--- src/rtl/riscv_cpu_pkg.sv ---
// Shared CPU types: access-size encoding and the default datapath width.
// Latency: n/a (types and constants only).
// Backpressure: n/a.
package riscv_cpu_pkg;

  localparam int DATA_WIDTH = 32;

  typedef enum logic [1:0] {
    LSU_BYTE = 2'b00,
    LSU_HALF = 2'b01,
    LSU_WORD = 2'b10
  } lsu_type_e;

endpackage

--- src/rtl/lsu_meta_fifo.sv ---
// Small FIFO holding per-transaction metadata between grant and response.
// Latency: head is readable combinationally; a push is visible the next cycle.
// Backpressure: pushes while full and pops while empty are ignored; callers gate on full/empty.
module lsu_meta_fifo #(
  parameter int DEPTH = 2,
  parameter int WIDTH = 8
) (
  input  logic             clk_i,
  input  logic             rst_ni,
  input  logic             push_i,
  input  logic             pop_i,
  input  logic [WIDTH-1:0] wdata_i,
  output logic [WIDTH-1:0] rdata_o,
  output logic             full_o,
  output logic             empty_o
);

  localparam int PTR_W = (DEPTH > 1) ? $clog2(DEPTH) : 1;
  localparam int CNT_W = $clog2(DEPTH + 1);

  logic [WIDTH-1:0] mem [DEPTH];
  logic [PTR_W-1:0] wr_ptr;
  logic [PTR_W-1:0] rd_ptr;
  logic [CNT_W-1:0] count;
  logic             do_push;
  logic             do_pop;

  // Pointers wrap at DEPTH, which need not be a power of two.
  function automatic logic [PTR_W-1:0] next_ptr(input logic [PTR_W-1:0] p);
    if (p == PTR_W'(DEPTH - 1)) begin
      return '0;
    end
    return p + PTR_W'(1);
  endfunction

  assign full_o  = (count == CNT_W'(DEPTH));
  assign empty_o = (count == '0);
  assign do_push = push_i & ~full_o;
  assign do_pop  = pop_i & ~empty_o;
  assign rdata_o = mem[rd_ptr];

  // Pointer and occupancy bookkeeping; simultaneous push/pop keeps the count.
  always_ff @(posedge clk_i or negedge rst_ni) begin
    if (!rst_ni) begin
      wr_ptr <= '0;
      rd_ptr <= '0;
      count  <= '0;
    end else begin
      if (do_push) begin
        wr_ptr <= next_ptr(wr_ptr);
      end
      if (do_pop) begin
        rd_ptr <= next_ptr(rd_ptr);
      end
      case ({do_push, do_pop})
        2'b10:   count <= count + CNT_W'(1);
        2'b01:   count <= count - CNT_W'(1);
        default: count <= count;
      endcase
    end
  end

  // Storage array; contents are don't-care until written so no reset.
  always_ff @(posedge clk_i) begin
    if (do_push) begin
      mem[wr_ptr] <= wdata_i;
    end
  end

endmodule

--- src/rtl/load_store_unit.sv ---
// Load/store unit: address generation, byte-lane steering, in-order response formatting.
// Latency: request side is combinational to data_req_o; load result is combinational on data_rvalid_i.
// Backpressure: requests stall while MAX_OUTSTANDING transactions await responses; misaligned ones are dropped at once.
module load_store_unit #(
  parameter int DATA_WIDTH      = riscv_cpu_pkg::DATA_WIDTH,
  parameter int MAX_OUTSTANDING = 2
) (
  input  logic                    clk_i,
  input  logic                    rst_ni,
  input  logic                    req_i,
  input  logic                    we_i,
  input  logic [1:0]              type_i,
  input  logic                    sign_ext_i,
  input  logic [DATA_WIDTH-1:0]   operand_a_i,
  input  logic [DATA_WIDTH-1:0]   operand_b_i,
  input  logic [DATA_WIDTH-1:0]   wdata_i,
  output logic                    ready_o,
  output logic                    misaligned_o,
  output logic                    rvalid_o,
  output logic [DATA_WIDTH-1:0]   rdata_o,
  output logic                    busy_o,
  output logic                    data_req_o,
  input  logic                    data_gnt_i,
  input  logic                    data_rvalid_i,
  output logic [DATA_WIDTH-1:0]   data_addr_o,
  output logic                    data_we_o,
  output logic [DATA_WIDTH/8-1:0] data_be_o,
  output logic [DATA_WIDTH-1:0]   data_wdata_o,
  input  logic [DATA_WIDTH-1:0]   data_rdata_i
);

  import riscv_cpu_pkg::*;

  localparam int NBYTES = DATA_WIDTH / 8;
  localparam int OFF_W  = $clog2(NBYTES);

  typedef struct packed {
    logic             we;
    lsu_type_e        typ;
    logic             sign_ext;
    logic [OFF_W-1:0] offset;
  } meta_t;

  localparam int META_W = $bits(meta_t);

  logic [DATA_WIDTH-1:0] eff_addr;
  logic [OFF_W-1:0]      offset;
  lsu_type_e             req_type;
  logic                  misaligned;
  logic [NBYTES-1:0]     be;
  logic                  grant;
  logic                  pop;
  logic                  fifo_full;
  logic                  fifo_empty;
  meta_t                 meta_in;
  meta_t                 head;
  logic [META_W-1:0]     fifo_rdata;
  logic [DATA_WIDTH-1:0] shifted;

  assign eff_addr = operand_a_i + operand_b_i;
  assign offset   = eff_addr[OFF_W-1:0];
  assign req_type = lsu_type_e'(type_i);

  // Alignment check and byte-enable generation from access size and lane offset.
  always_comb begin
    misaligned = 1'b0;
    be         = '0;
    case (req_type)
      LSU_BYTE: begin
        be = NBYTES'(1) << offset;
      end
      LSU_HALF: begin
        misaligned = offset[0];
        be         = NBYTES'(3) << offset;
      end
      default: begin
        misaligned = |offset;
        be         = '1;
      end
    endcase
  end

  // Reset gates the handshake so nothing is issued or consumed while held in reset.
  assign data_req_o   = rst_ni & req_i & ~misaligned & ~fifo_full;
  assign misaligned_o = rst_ni & req_i & misaligned;
  assign grant        = data_req_o & data_gnt_i;
  assign ready_o      = grant | misaligned_o;

  assign data_addr_o  = {eff_addr[DATA_WIDTH-1:OFF_W], {OFF_W{1'b0}}};
  assign data_we_o    = we_i;
  assign data_be_o    = be;
  assign data_wdata_o = wdata_i << {offset, 3'b000};

  // A response with nothing outstanding is stray and must not disturb the queue.
  assign pop     = data_rvalid_i & ~fifo_empty;
  assign busy_o  = ~fifo_empty;

  assign meta_in = '{we: we_i, typ: req_type, sign_ext: sign_ext_i, offset: offset};
  assign head    = meta_t'(fifo_rdata);

  lsu_meta_fifo #(
    .DEPTH (MAX_OUTSTANDING),
    .WIDTH (META_W)
  ) u_meta_fifo (
    .clk_i   (clk_i),
    .rst_ni  (rst_ni),
    .push_i  (grant),
    .pop_i   (pop),
    .wdata_i (meta_in),
    .rdata_o (fifo_rdata),
    .full_o  (fifo_full),
    .empty_o (fifo_empty)
  );

  assign rvalid_o = pop & ~head.we;
  assign shifted  = data_rdata_i >> {head.offset, 3'b000};

  // Load formatting: right-align the addressed lanes, then zero- or sign-extend.
  always_comb begin
    rdata_o = shifted;
    case (head.typ)
      LSU_BYTE: rdata_o = {{(DATA_WIDTH-8){head.sign_ext & shifted[7]}}, shifted[7:0]};
      LSU_HALF: rdata_o = {{(DATA_WIDTH-16){head.sign_ext & shifted[15]}}, shifted[15:0]};
      default:  rdata_o = shifted;
    endcase
  end

endmodule
--- config.mk ---
export PLATFORM = asap7
export DESIGN_NAME = load_store_unit
export DESIGN_NICKNAME = d
export VERILOG_FILES = /design/src/rtl/riscv_cpu_pkg.sv /design/src/rtl/lsu_meta_fifo.sv /design/src/rtl/load_store_unit.sv
export SDC_FILE = /design/constraint.sdc
export NUM_CORES = 1
export LEC_CHECK = 0
export BUFFER_PORTS_ARGS = -buffer_cell BUFx4_ASAP7_75t_R
export CORE_MARGIN = 1.5
export CORE_UTILIZATION = 45
export CORNER = WC
export CTS_BUF_LIST = BUFx16f_ASAP7_75t_R
export DETAILED_ROUTE_END_ITERATION = 10
export GPL_TIMING_DRIVEN = 0
export PLACE_DENSITY = 0.8
export SLEW_MARGIN = 0
export SYNTH_ARGS = -nofsm -noshare
export SYNTH_HDL_FRONTEND = slang
export SYNTH_SLANG_ARGS = --single-unit
export TNS_END_PERCENT = 50
--- constraint.sdc ---
# times in ps, capacitances in fF
create_clock -name clk_i -period 420 [get_ports clk_i]
set_input_delay 21 -clock clk_i [delete_from_list [all_inputs] [get_ports clk_i]]
set_output_delay 21 -clock clk_i [all_outputs]
set_load 1 [all_outputs]
==> reports/metrics.cfg, run 1 <==
[pwr]
p_leak_nw = 1420
seqPwrFrac_pct = 10.2
p_int_w = 0.000534
p_sw_share_pct = 35.6
p_sw_w = 0.000296
ir_drop_v = 0.00345
clockPowerShare_pct = 6.3
power_density_nw_per_um2 = 8160
pwr-share-comb_pct = 83.5

[sta]
hold_viol_final = 0
slew_headroom_pct = 66.9
worstMarginPinSlew_ps = 106
fmax_mhz = 1820
finalClockSkew_ps = 1.96
layout_min_cycle_time_ps = 550
finalSetupViolations = 59
hold_slack_ps = 17.9
maxSlewViolCount = 0
grt_setup_unrepaired = true
fin_ws_ps = -130
post-route-period-util_pct = 131

[worst_hold_path]
hold_class = input pin to flop
hold_start = data_rvalid_i

[finish]
area_delta_synth_final_pct = 49.3
final_cell_mix = BUFx4 (177), AND2x2 (120), AO21x1 (107)
diodes = 0
utilization_pct = 68.4
layout_commonest_cell = BUFx4
final_cells = 995
fin_area_um2 = 102
final_layout_size_suffix_gt1_share_pct = 68.1
num-nets-final = 1044

[critical_path]
end_kind = output pin
rr_startpoint = u_meta_fifo.count[1]$_DFFE_PN0P_
critPathKind = flop to output pin
crit_arrival_ps = 529
critPathRequiredTime_ps = 399
cp_max_fo = 6
startpoint = u_meta_fifo.rd_ptr$_DFFE_PN0P_
startpoint_type = flop

[detailed_routing]
drtAntennaViolNets = 0
via_per_inst = 7.04
wl_mm = 2.15
routedWlPerCell_um = 2.16
drtIter0Drc = 153
drc = 0
drt_pass1_iterations = 4
vias = 7000

[grt]
gr-usage-all-layers_pct = 10.5
overflow = 0
grt_max_degree = 11
grt_pass1_wl_mm = 3.25
grt_pass1_vias = 6640

[synthesis]
syn-instance-count = 631
yosys_warnings = 1
synth-seq-cells = 16
post_synth_num_cell_types = 48
yosysSeqAreaShare_pct = 7.35
syn_area_per_cell_um2 = 0.108
syn_area_um2 = 68.3

[flow_run]
maxCapViolCount = 0

[place]
io_buffers = 237
dp.cells = 962
routabilityCongestion = 0.596
postPlaceCellArea_um2 = 95.7
hpwl_mm = 1.86

[cts]
clkLatencyLatePin_ps = 49
cts.clk_slew.worst_paths_ps = 13
cts_sinks = 16
cts_root_buffer = BUFx16f
cts_tree = done
cts_made_buffers = 3
cts.htree.levels = 1
cts_buffer_depth = 2

[die]
die_w_um = 15.3
num_rows = 45
core_region_area_um2 = 149
start_util_pct = 45.8
die_area_um2 = 235
io_pins = 243
die_h_um = 15.3

[run_status]
violations = setup timing
status = complete, but fails checks

## per-layer routing
metal | up-vias | track usage (%) | share of wire, % | routed length, µm
M2 | 3579 | 21.2 | 33 | 718
M6 | 0 | 0 | 0 | 0
M5 | 0 | 3.75 | 6.7 | 145
M7 | - | 0 | 0 | 0
M3 | 527 | 22.1 | 48 | 1040
M4 | 166 | 3.80 | 11 | 245
M1 | 2728 | - | - | -
## critical path, cell delays in order (launching register included)
cell,delay [ps]
DFFASRHQNx1,97
BUFx3,43
AND2x4,30
AOI21x1,37
OAI22x1,27
OA31x2,51
AND3x4,39
OA21x2,49
BUFx6f,36
AO21x1,37
BUFx4f,30
## through the flow
stage | TNS, ps | power (W) | setup WS (ps)
after floorplan | -1035 | 0.000486 | -60.8
after global routing | -4482 | 0.000863 | -142
final | -3678 | 0.000831 | -130
after CTS | -3917 | 0.000825 | -128
after global placement | -5104 | 0.000710 | -143
after detailed placement | -5295 | 0.000716 | -142
## synth_stat cells, drive strengths merged
cell | count | area [µm²]
AND2 | 126 | 11.1
AND3 | 31 | 2.83
AND4 | 14 | 1.44
AND5 | 1 | 0.117
AO21 | 122 | 10.8
AO211 | 1 | 0.233
AO22 | 11 | 1.44
AO221 | 12 | 1.75
AO31 | 3 | 0.700
AO32 | 3 | 0.350
AOI21 | 14 | 1.63
AOI211 | 1 | 0.175
AOI22 | 1 | 0.146
AOI221 | 1 | 0.204
BUF | 59 | 4.62
DFFASRHQN | 4 | 1.52
DFFHQN | 12 | 3.50
FA | 1 | 0.204
INV | 15 | 0.671
MAJ | 27 | 3.54
NAND2 | 29 | 2.60
NAND3 | 1 | 0.160
NOR2 | 12 | 1.05
OA21 | 23 | 2.35
OA211 | 9 | 1.05
OA22 | 2 | 0.292
OA221 | 1 | 0.233
OA31 | 1 | 0.219
OAI21 | 6 | 0.700
OAI22 | 2 | 0.292
OR2 | 8 | 0.700
OR3 | 9 | 0.787
OR4 | 1 | 0.102
TIEHI | 1 | 0.0437
TIELO | 1 | 0.0437
XNOR2 | 26 | 4.21
XOR2 | 40 | 6.46
## power by group through the flow
| stage | Sequential (W) | Combinational (W) | Clock (W) |
|---|---|---|---|
| 2_1_floorplan | 0.0000839 | 0.000402 | 0 |
| 3_3_place_gp | 0.0000859 | 0.000624 | 0 |
| 3_5_place_dp | 0.0000864 | 0.000630 | 0 |
| 4_1_cts | 0.0000845 | 0.000688 | 0.0000529 |
| 5_1_grt | 0.0000856 | 0.000722 | 0.0000548 |
| 6_report | 0.0000846 | 0.000694 | 0.0000528 |
## kinds of logic after synthesis
family,synth area share (%)
compound gates,33.1
xor+xnor,15.6
fa+ha+maj,5.49
buf+inv,7.75
flops,7.35
other cells,0.128
simple gates,30.6
## final cells by class
cell class	count	area, µm²
fill	754	47.0
clock buffer	3	0.962
tie	6	0.262
inverter	15	0.729
buffer	49	4.11
timing repair buffer	276	29.7
clock inverter	1	0.0437
multi-input combinational	539	58.5
tap	90	2.62
sequential	16	5.02
## timing repair
action | 4_1_cts | 5_1_grt
pin swaps | 41 | 32
cloned | 2 | 0
endpoints found under the hold margin | 4 | 0
hold buffers | 2 | 0
setup buffers | 24 | 12
endpoints found under the setup margin | 68 | 62
resized for setup | 96 | 30
## final timing paths
kind / to / slack, ps / cells past startpoint
setup / recovery: rdata_o[20] / -130 / 10
hold / removal: u_meta_fifo.count[1]$_DFFE_PN0P_ / 18 / 3
setup reg to reg: u_meta_fifo.mem[1][0]$_DFFE_PP_ / -9 / 9
hold reg to reg: u_meta_fifo.mem[0][4]$_DFFE_PP_ / 97 / 2
max in group asynchronous: u_meta_fifo.rd_ptr$_DFFE_PN0P_ / 381 / 3
min in group asynchronous: u_meta_fifo.wr_ptr$_DFFE_PN0P_ / 23 / 3
## registers in the layout, indices dropped and copies added, names as in the netlist
name	cells
u_meta_fifo.count	2
u_meta_fifo.mem	12
u_meta_fifo.rd_ptr	1
u_meta_fifo.wr_ptr	1
Power figures use the tool's default switching activity.
==> run 2: changes to the inputs <==
--- a/config.mk
+++ b/config.mk
@@ -6,6 +6,7 @@
 export NUM_CORES = 1
 export LEC_CHECK = 0
 export BUFFER_PORTS_ARGS = -buffer_cell BUFx4_ASAP7_75t_R
+export CORE_ASPECT_RATIO = 1.2
 export CORE_MARGIN = 1.5
 export CORE_UTILIZATION = 45
 export CORNER = WC
==> reports/metrics.cfg, run 2 (same netlist as run 1, synthesis figures left out) <==
[sta]
finalSetupViolations = 58
fin_ws_ps = -131
hold_viol_final = 0
maxSlewViolCount = 0
finalClockSkew_ps = 1.73
hold_slack_ps = 19.1
grt_setup_unrepaired = true
fin_setup_tns_ps = -3901
fmax_mhz = 1810
slew_headroom_pct = 67.0
worstMarginPinSlew_ps = 106
post-route-period-util_pct = 131
layout_min_cycle_time_ps = 551

[die]
num_rows = 49
die_area_um2 = 235
start_util_pct = 45.9
core_region_area_um2 = 149
io_pins = 243
die_w_um = 14.2
die_h_um = 16.5

[place]
pre_cts_slack_ps = -147
io_buffers = 237
dp.cells = 970
routabilityCongestion = 0.614
hpwl_mm = 1.92

[run_status]
violations = setup timing
status = complete, but fails checks

[detailed_routing]
vias = 7095
wl_mm = 2.27
via_per_inst = 7.01
routedWlPerCell_um = 2.25
drtAntennaViolNets = 0
drc = 0
drt_pass1_iterations = 4
drtIter0Drc = 84

[critical_path]
critPathRequiredTime_ps = 399
cpMaxStageDelayCell = DFFASRHQNx1
crit_arrival_ps = 530
critPathKind = flop to output pin
r2r_setup_slack_ps = -8
path_cells = BUFx3 -> AND2x4 -> AOI21x1 -> OAI22x1 -> OA31x2 -> AND3x4 -> OA21x2 -> BUFx6f -> AO21x1 -> BUFx4f
cp_num_buf_inv = 3
startpoint_type = flop
cpPeakStageDelay_ps = 101
cp_max_fo = 6
end_kind = output pin
worstRegToRegCells = 9
path_delay_family = compound AO/OA/AOI/OAI gates
r2r_end = u_meta_fifo.mem[1][2]$_DFFE_PP_
rr_startpoint = u_meta_fifo.count[1]$_DFFE_PN0P_

[worst_hold_path]
hold_class = input pin to flop
hold-path-cell-count = 3
hold_start = data_rvalid_i
worst_hold_path.endpoint = u_meta_fifo.count[1]$_DFFE_PN0P_

[cts]
cts_tree = done
cts_root_buffer = BUFx16f
clkLatencyLatePin_ps = 49
cts_made_buffers = 3
cts.htree.levels = 1
cts.clk_slew.worst_paths_ps = 13
cts_sinks = 16
cts_buffer_depth = 2

[finish]
layout_commonest_cell = BUFx4
largest_register_ffs = 12
final_cells = 1012
final_layout_size_suffix_gt1_share_pct = 68.6
diodes = 0
area_delta_synth_final_pct = 51.4
reg_top3 = u_meta_fifo.mem (12), u_meta_fifo.count (2)
final_cell_mix = BUFx4 (176), AND2x2 (119), AO21x1 (107)
num-nets-final = 1053
top_register = u_meta_fifo.mem

[pwr]
p_leak_nw = 1440
power_density_nw_per_um2 = 8070
ir_drop_v = 0.00944

[grt]
grt_pass1_vias = 6696
overflow = 0
grt_pass1_wl_mm = 3.41
gr-usage-all-layers_pct = 11.1
grt_max_degree = 11

[flow_run]
maxCapViolCount = 0

==> run 2: metal layers <==
layer / global-route usage [%] / vias to the layer above / wire [µm]
M7: 0 / - / 0
M6: 0 / 0 / 0
M5: 2.75 / 0 / 106
M4: 4.86 / 123 / 317
M3: 23.6 / 533 / 1100
M2: 22.6 / 3694 / 744
M1: - / 2745 / -
==> run 2: how the worst max path moves through the flow <==
stage | startpoint | to | slack (ps) | cells past startpoint
after floorplan | u_meta_fifo.rd_ptr$_DFFE_PN0P_ | rdata_o[21] | -61 | 9
after global placement | u_meta_fifo.rd_ptr$_DFFE_PN0P_ | rdata_o[22] | -141 | 10
after detailed placement | u_meta_fifo.rd_ptr$_DFFE_PN0P_ | rdata_o[21] | -147 | 10
after CTS | u_meta_fifo.rd_ptr$_DFFE_PN0P_ | rdata_o[21] | -131 | 10
after global routing | u_meta_fifo.rd_ptr$_DFFE_PN0P_ | rdata_o[16] | -143 | 10
final | u_meta_fifo.rd_ptr$_DFFE_PN0P_ | rdata_o[16] | -131 | 10
==> run 2: what timing repair did <==
action	in CTS	in global routing
cloned	2	0
setup endpoints to repair	68	63
gates resized for setup	98	36
pin swaps	45	32
hold buffers	2	0
setup buffers	25	19
endpoints found under the hold margin	4	0
==> run 2: stage by stage <==
step	instance area [µm²]	util [%]	total power, W
floorplan	68.9	-	0.000486
CTS	101	67.8	0.000826
global placement	95.9	64.6	0.000709
global route	103	69.6	0.000864
detailed placement	95.9	64.6	0.000716
finish	103	69.6	0.000835
==> run 2: report_power, final <==
| part | switching (W) | total (W) | internal, W |
|---|---|---|---|
| combinational | 0.000265 | 0.000696 | 0.000429 |
| sequential | 0.0000186 | 0.0000853 | 0.0000666 |
| clock | 0.0000143 | 0.0000533 | 0.0000390 |
| total | 0.000298 | 0.000835 | 0.000535 |
==> run 2: tightest hold or removal path, delay by kind of cell <==
| kind | cells | cell delay, ps |
|---|---|---|
| AO/OA/AOI/OAI | 1 | 13 |
| AND/OR/NAND/NOR | 1 | 24 |
| buffers and inverters | 1 | 30 |
==> run 2: layout make-up <==
| class | instances | area, µm² |
|---|---|---|
| Sequential cell | 16 | 5.02 |
| Tap cell | 98 | 2.86 |
| Tie cell | 6 | 0.262 |
| Fill cell | 774 | 45.2 |
| Multi-Input combinational cell | 539 | 58.7 |
| Clock inverter | 1 | 0.0583 |
| Buffer | 49 | 4.26 |
| Clock buffer | 3 | 0.962 |
| Inverter | 15 | 0.744 |
| Timing Repair Buffer | 285 | 30.5 |
==> run 3: changes to the inputs <==
--- a/config.mk
+++ b/config.mk
@@ -12,8 +12,10 @@
 export CORNER = WC
 export CTS_BUF_LIST = BUFx16f_ASAP7_75t_R
 export DETAILED_ROUTE_END_ITERATION = 10
+export GPL_ROUTABILITY_DRIVEN = 0
 export GPL_TIMING_DRIVEN = 0
 export PLACE_DENSITY = 0.8
+export SKIP_CTS_REPAIR_TIMING = 1
 export SLEW_MARGIN = 0
 export SYNTH_ARGS = -nofsm -noshare
 export SYNTH_HDL_FRONTEND = slang
==> reports/metrics.cfg, run 3 (same netlist as run 1, synthesis figures left out) <==
[run_status]
status = complete, but fails checks
violations = setup timing

[cts]
cts_buffer_depth = 2
cts.htree.levels = 1
cts_tree = done
cts.clk_slew.worst_paths_ps = 13
clkLatencyLatePin_ps = 49
cts_sinks = 16
cts_made_buffers = 3
cts_root_buffer = BUFx16f

[critical_path]
end_kind = output pin
path_delay_family = compound AO/OA/AOI/OAI gates
critPathKind = flop to output pin
critPathRequiredTime_ps = 399
r2r_end = u_meta_fifo.mem[1][2]$_DFFE_PP_
crit_path_end = rdata_o[21]
startpoint_type = flop
cp_max_fo = 8
crit_cells = 10
worstRegToRegCells = 9
cpMostUsedCell = BUFx6f
path_cells = BUFx3 -> AND2x4 -> AOI21x1 -> OAI22x1 -> OA31x2 -> AND3x4 -> OA21x2 -> BUFx6f -> AO21x2 -> BUFx6f
crit_arrival_ps = 565
rr_startpoint = u_meta_fifo.count[1]$_DFFE_PN0P_
cp_num_buf_inv = 3
cpMaxStageDelayCell = DFFASRHQNx1
startpoint = u_meta_fifo.rd_ptr$_DFFE_PN0P_
r2r_setup_slack_ps = -7
cpPeakStageDelay_ps = 102

[sta]
maxSlewViolCount = 0
worstMarginPinSlew_ps = 103
layout_min_cycle_time_ps = 586
post-route-period-util_pct = 140
fin_ws_ps = -166
fmax_mhz = 1710
grt_setup_unrepaired = true
finalClockSkew_ps = 1.40
hold_viol_final = 0
finalSetupViolations = 61
slew_headroom_pct = 67.7

[detailed_routing]
routedWlPerCell_um = 2.24
drtAntennaViolNets = 0
drtIter0Drc = 102
wl_mm = 2.25
m4_length_um = 338
drc = 0
via_per_inst = 6.91
wl_m3_mm = 1.08
top_layer_used = M5
drt_pass1_iterations = 4
vias = 6963
routedLengthm2_um = 717

[die]
core_region_area_um2 = 149
start_util_pct = 45.9
die_w_um = 14.2
die_area_um2 = 235
die_h_um = 16.5
io_pins = 243
num_rows = 49

[pwr]
p_leak_nw = 1400
power_density_nw_per_um2 = 8280
ir_drop_v = 0.00930
power.total_w = 0.000844

[flow_run]
maxCapViolCount = 0

[finish]
final_cells = 1007
area_delta_synth_final_pct = 49.3
layout_commonest_cell = BUFx4
multi_input_area_um2 = 58.8
final_layout_size_suffix_gt1_share_pct = 68.1
diodes = 0
top_register = u_meta_fifo.mem
largest_register_ffs = 12
fill_cells = 792
num-nets-final = 1048
seqCellArea_um2 = 5.02
final_cell_mix = BUFx4 (193), AND2x2 (114), AO21x1 (108)
reg_top3 = u_meta_fifo.mem (12), u_meta_fifo.count (2)
fin_area_um2 = 102

[place]
dp.cells = 970
postPlaceCellArea_um2 = 95.9
io_buffers = 237
hpwl_mm = 1.92

[grt]
overflow = 0
grt_pass1_vias = 6557
grt_pass1_wl_mm = 3.32
gr-usage-all-layers_pct = 10.8
grt_max_degree = 11

[worst_hold_path]
hold_class = input pin to flop

run 3: cell type report:
class / instances / share of cell area (%)
Clock inverter: 1 / 0.0572
Inverter: 15 / 0.715
Buffer: 51 / 4.20
Multi-Input combinational cell: 539 / 57.6
Tie cell: 6 / 0.257
Sequential cell: 16 / 4.92
Tap cell: 98 / 2.80
Clock buffer: 3 / 0.944
Timing Repair Buffer: 278 / 28.5
run 3: routing by layer:
layer	up-vias	GRT usage, %
M7	-	0
M5	0	2.72
M2	3540	22.2
M1	2735	-
M6	0	0
M3	548	22.4
M4	140	5.06
run 3: per-stage QoR:
stage	hold slack [ps]	utilization [%]	worst slack, ps	setup TNS, ps
4_1_cts	-28.0	65.2	-200	-6375
2_1_floorplan	-7.25	-	-60.8	-1035
6_report	19.1	68.6	-166	-5126
3_5_place_dp	24.7	64.6	-147	-5476
3_3_place_gp	24.4	64.6	-141	-5210
5_1_grt	21.5	68.6	-179	-5904
run 3: worst min path at each step:
stage                  startpoint                          endpoint  slack (ps)  depth (start not counted)
global placement           rst_ni    u_meta_fifo.wr_ptr$_DFFE_PN0P_          24                          1
finish              data_rvalid_i  u_meta_fifo.count[1]$_DFFE_PN0P_          19                          3
global route        data_rvalid_i  u_meta_fifo.count[1]$_DFFE_PN0P_          22                          3
CTS                        rst_ni  u_meta_fifo.count[0]$_DFFE_PN0P_         -28                          1
detailed placement         rst_ni  u_meta_fifo.count[0]$_DFFE_PN0P_          25                          1
floorplan                  rst_ni  u_meta_fifo.count[0]$_DFFE_PN0P_          -7                          0
run 3: worst reg2reg max path, stage delays in order, from the launching register on:
cell	delay, ps
DFFASRHQNx1	114
INVx1	29
NAND2x1	21
AND4x1	49
BUFx3	34
NAND2x2	21
OR2x2	47
BUFx6f	38
NAND2x1	21
OA21x2	35
run 3: power by group:
part	internal, W	switching, W	leakage (nW)
Clock	0.0000390	0.0000144	21.9
Sequential	0.0000666	0.0000188	48.4
Combinational	0.000436	0.000268	1330
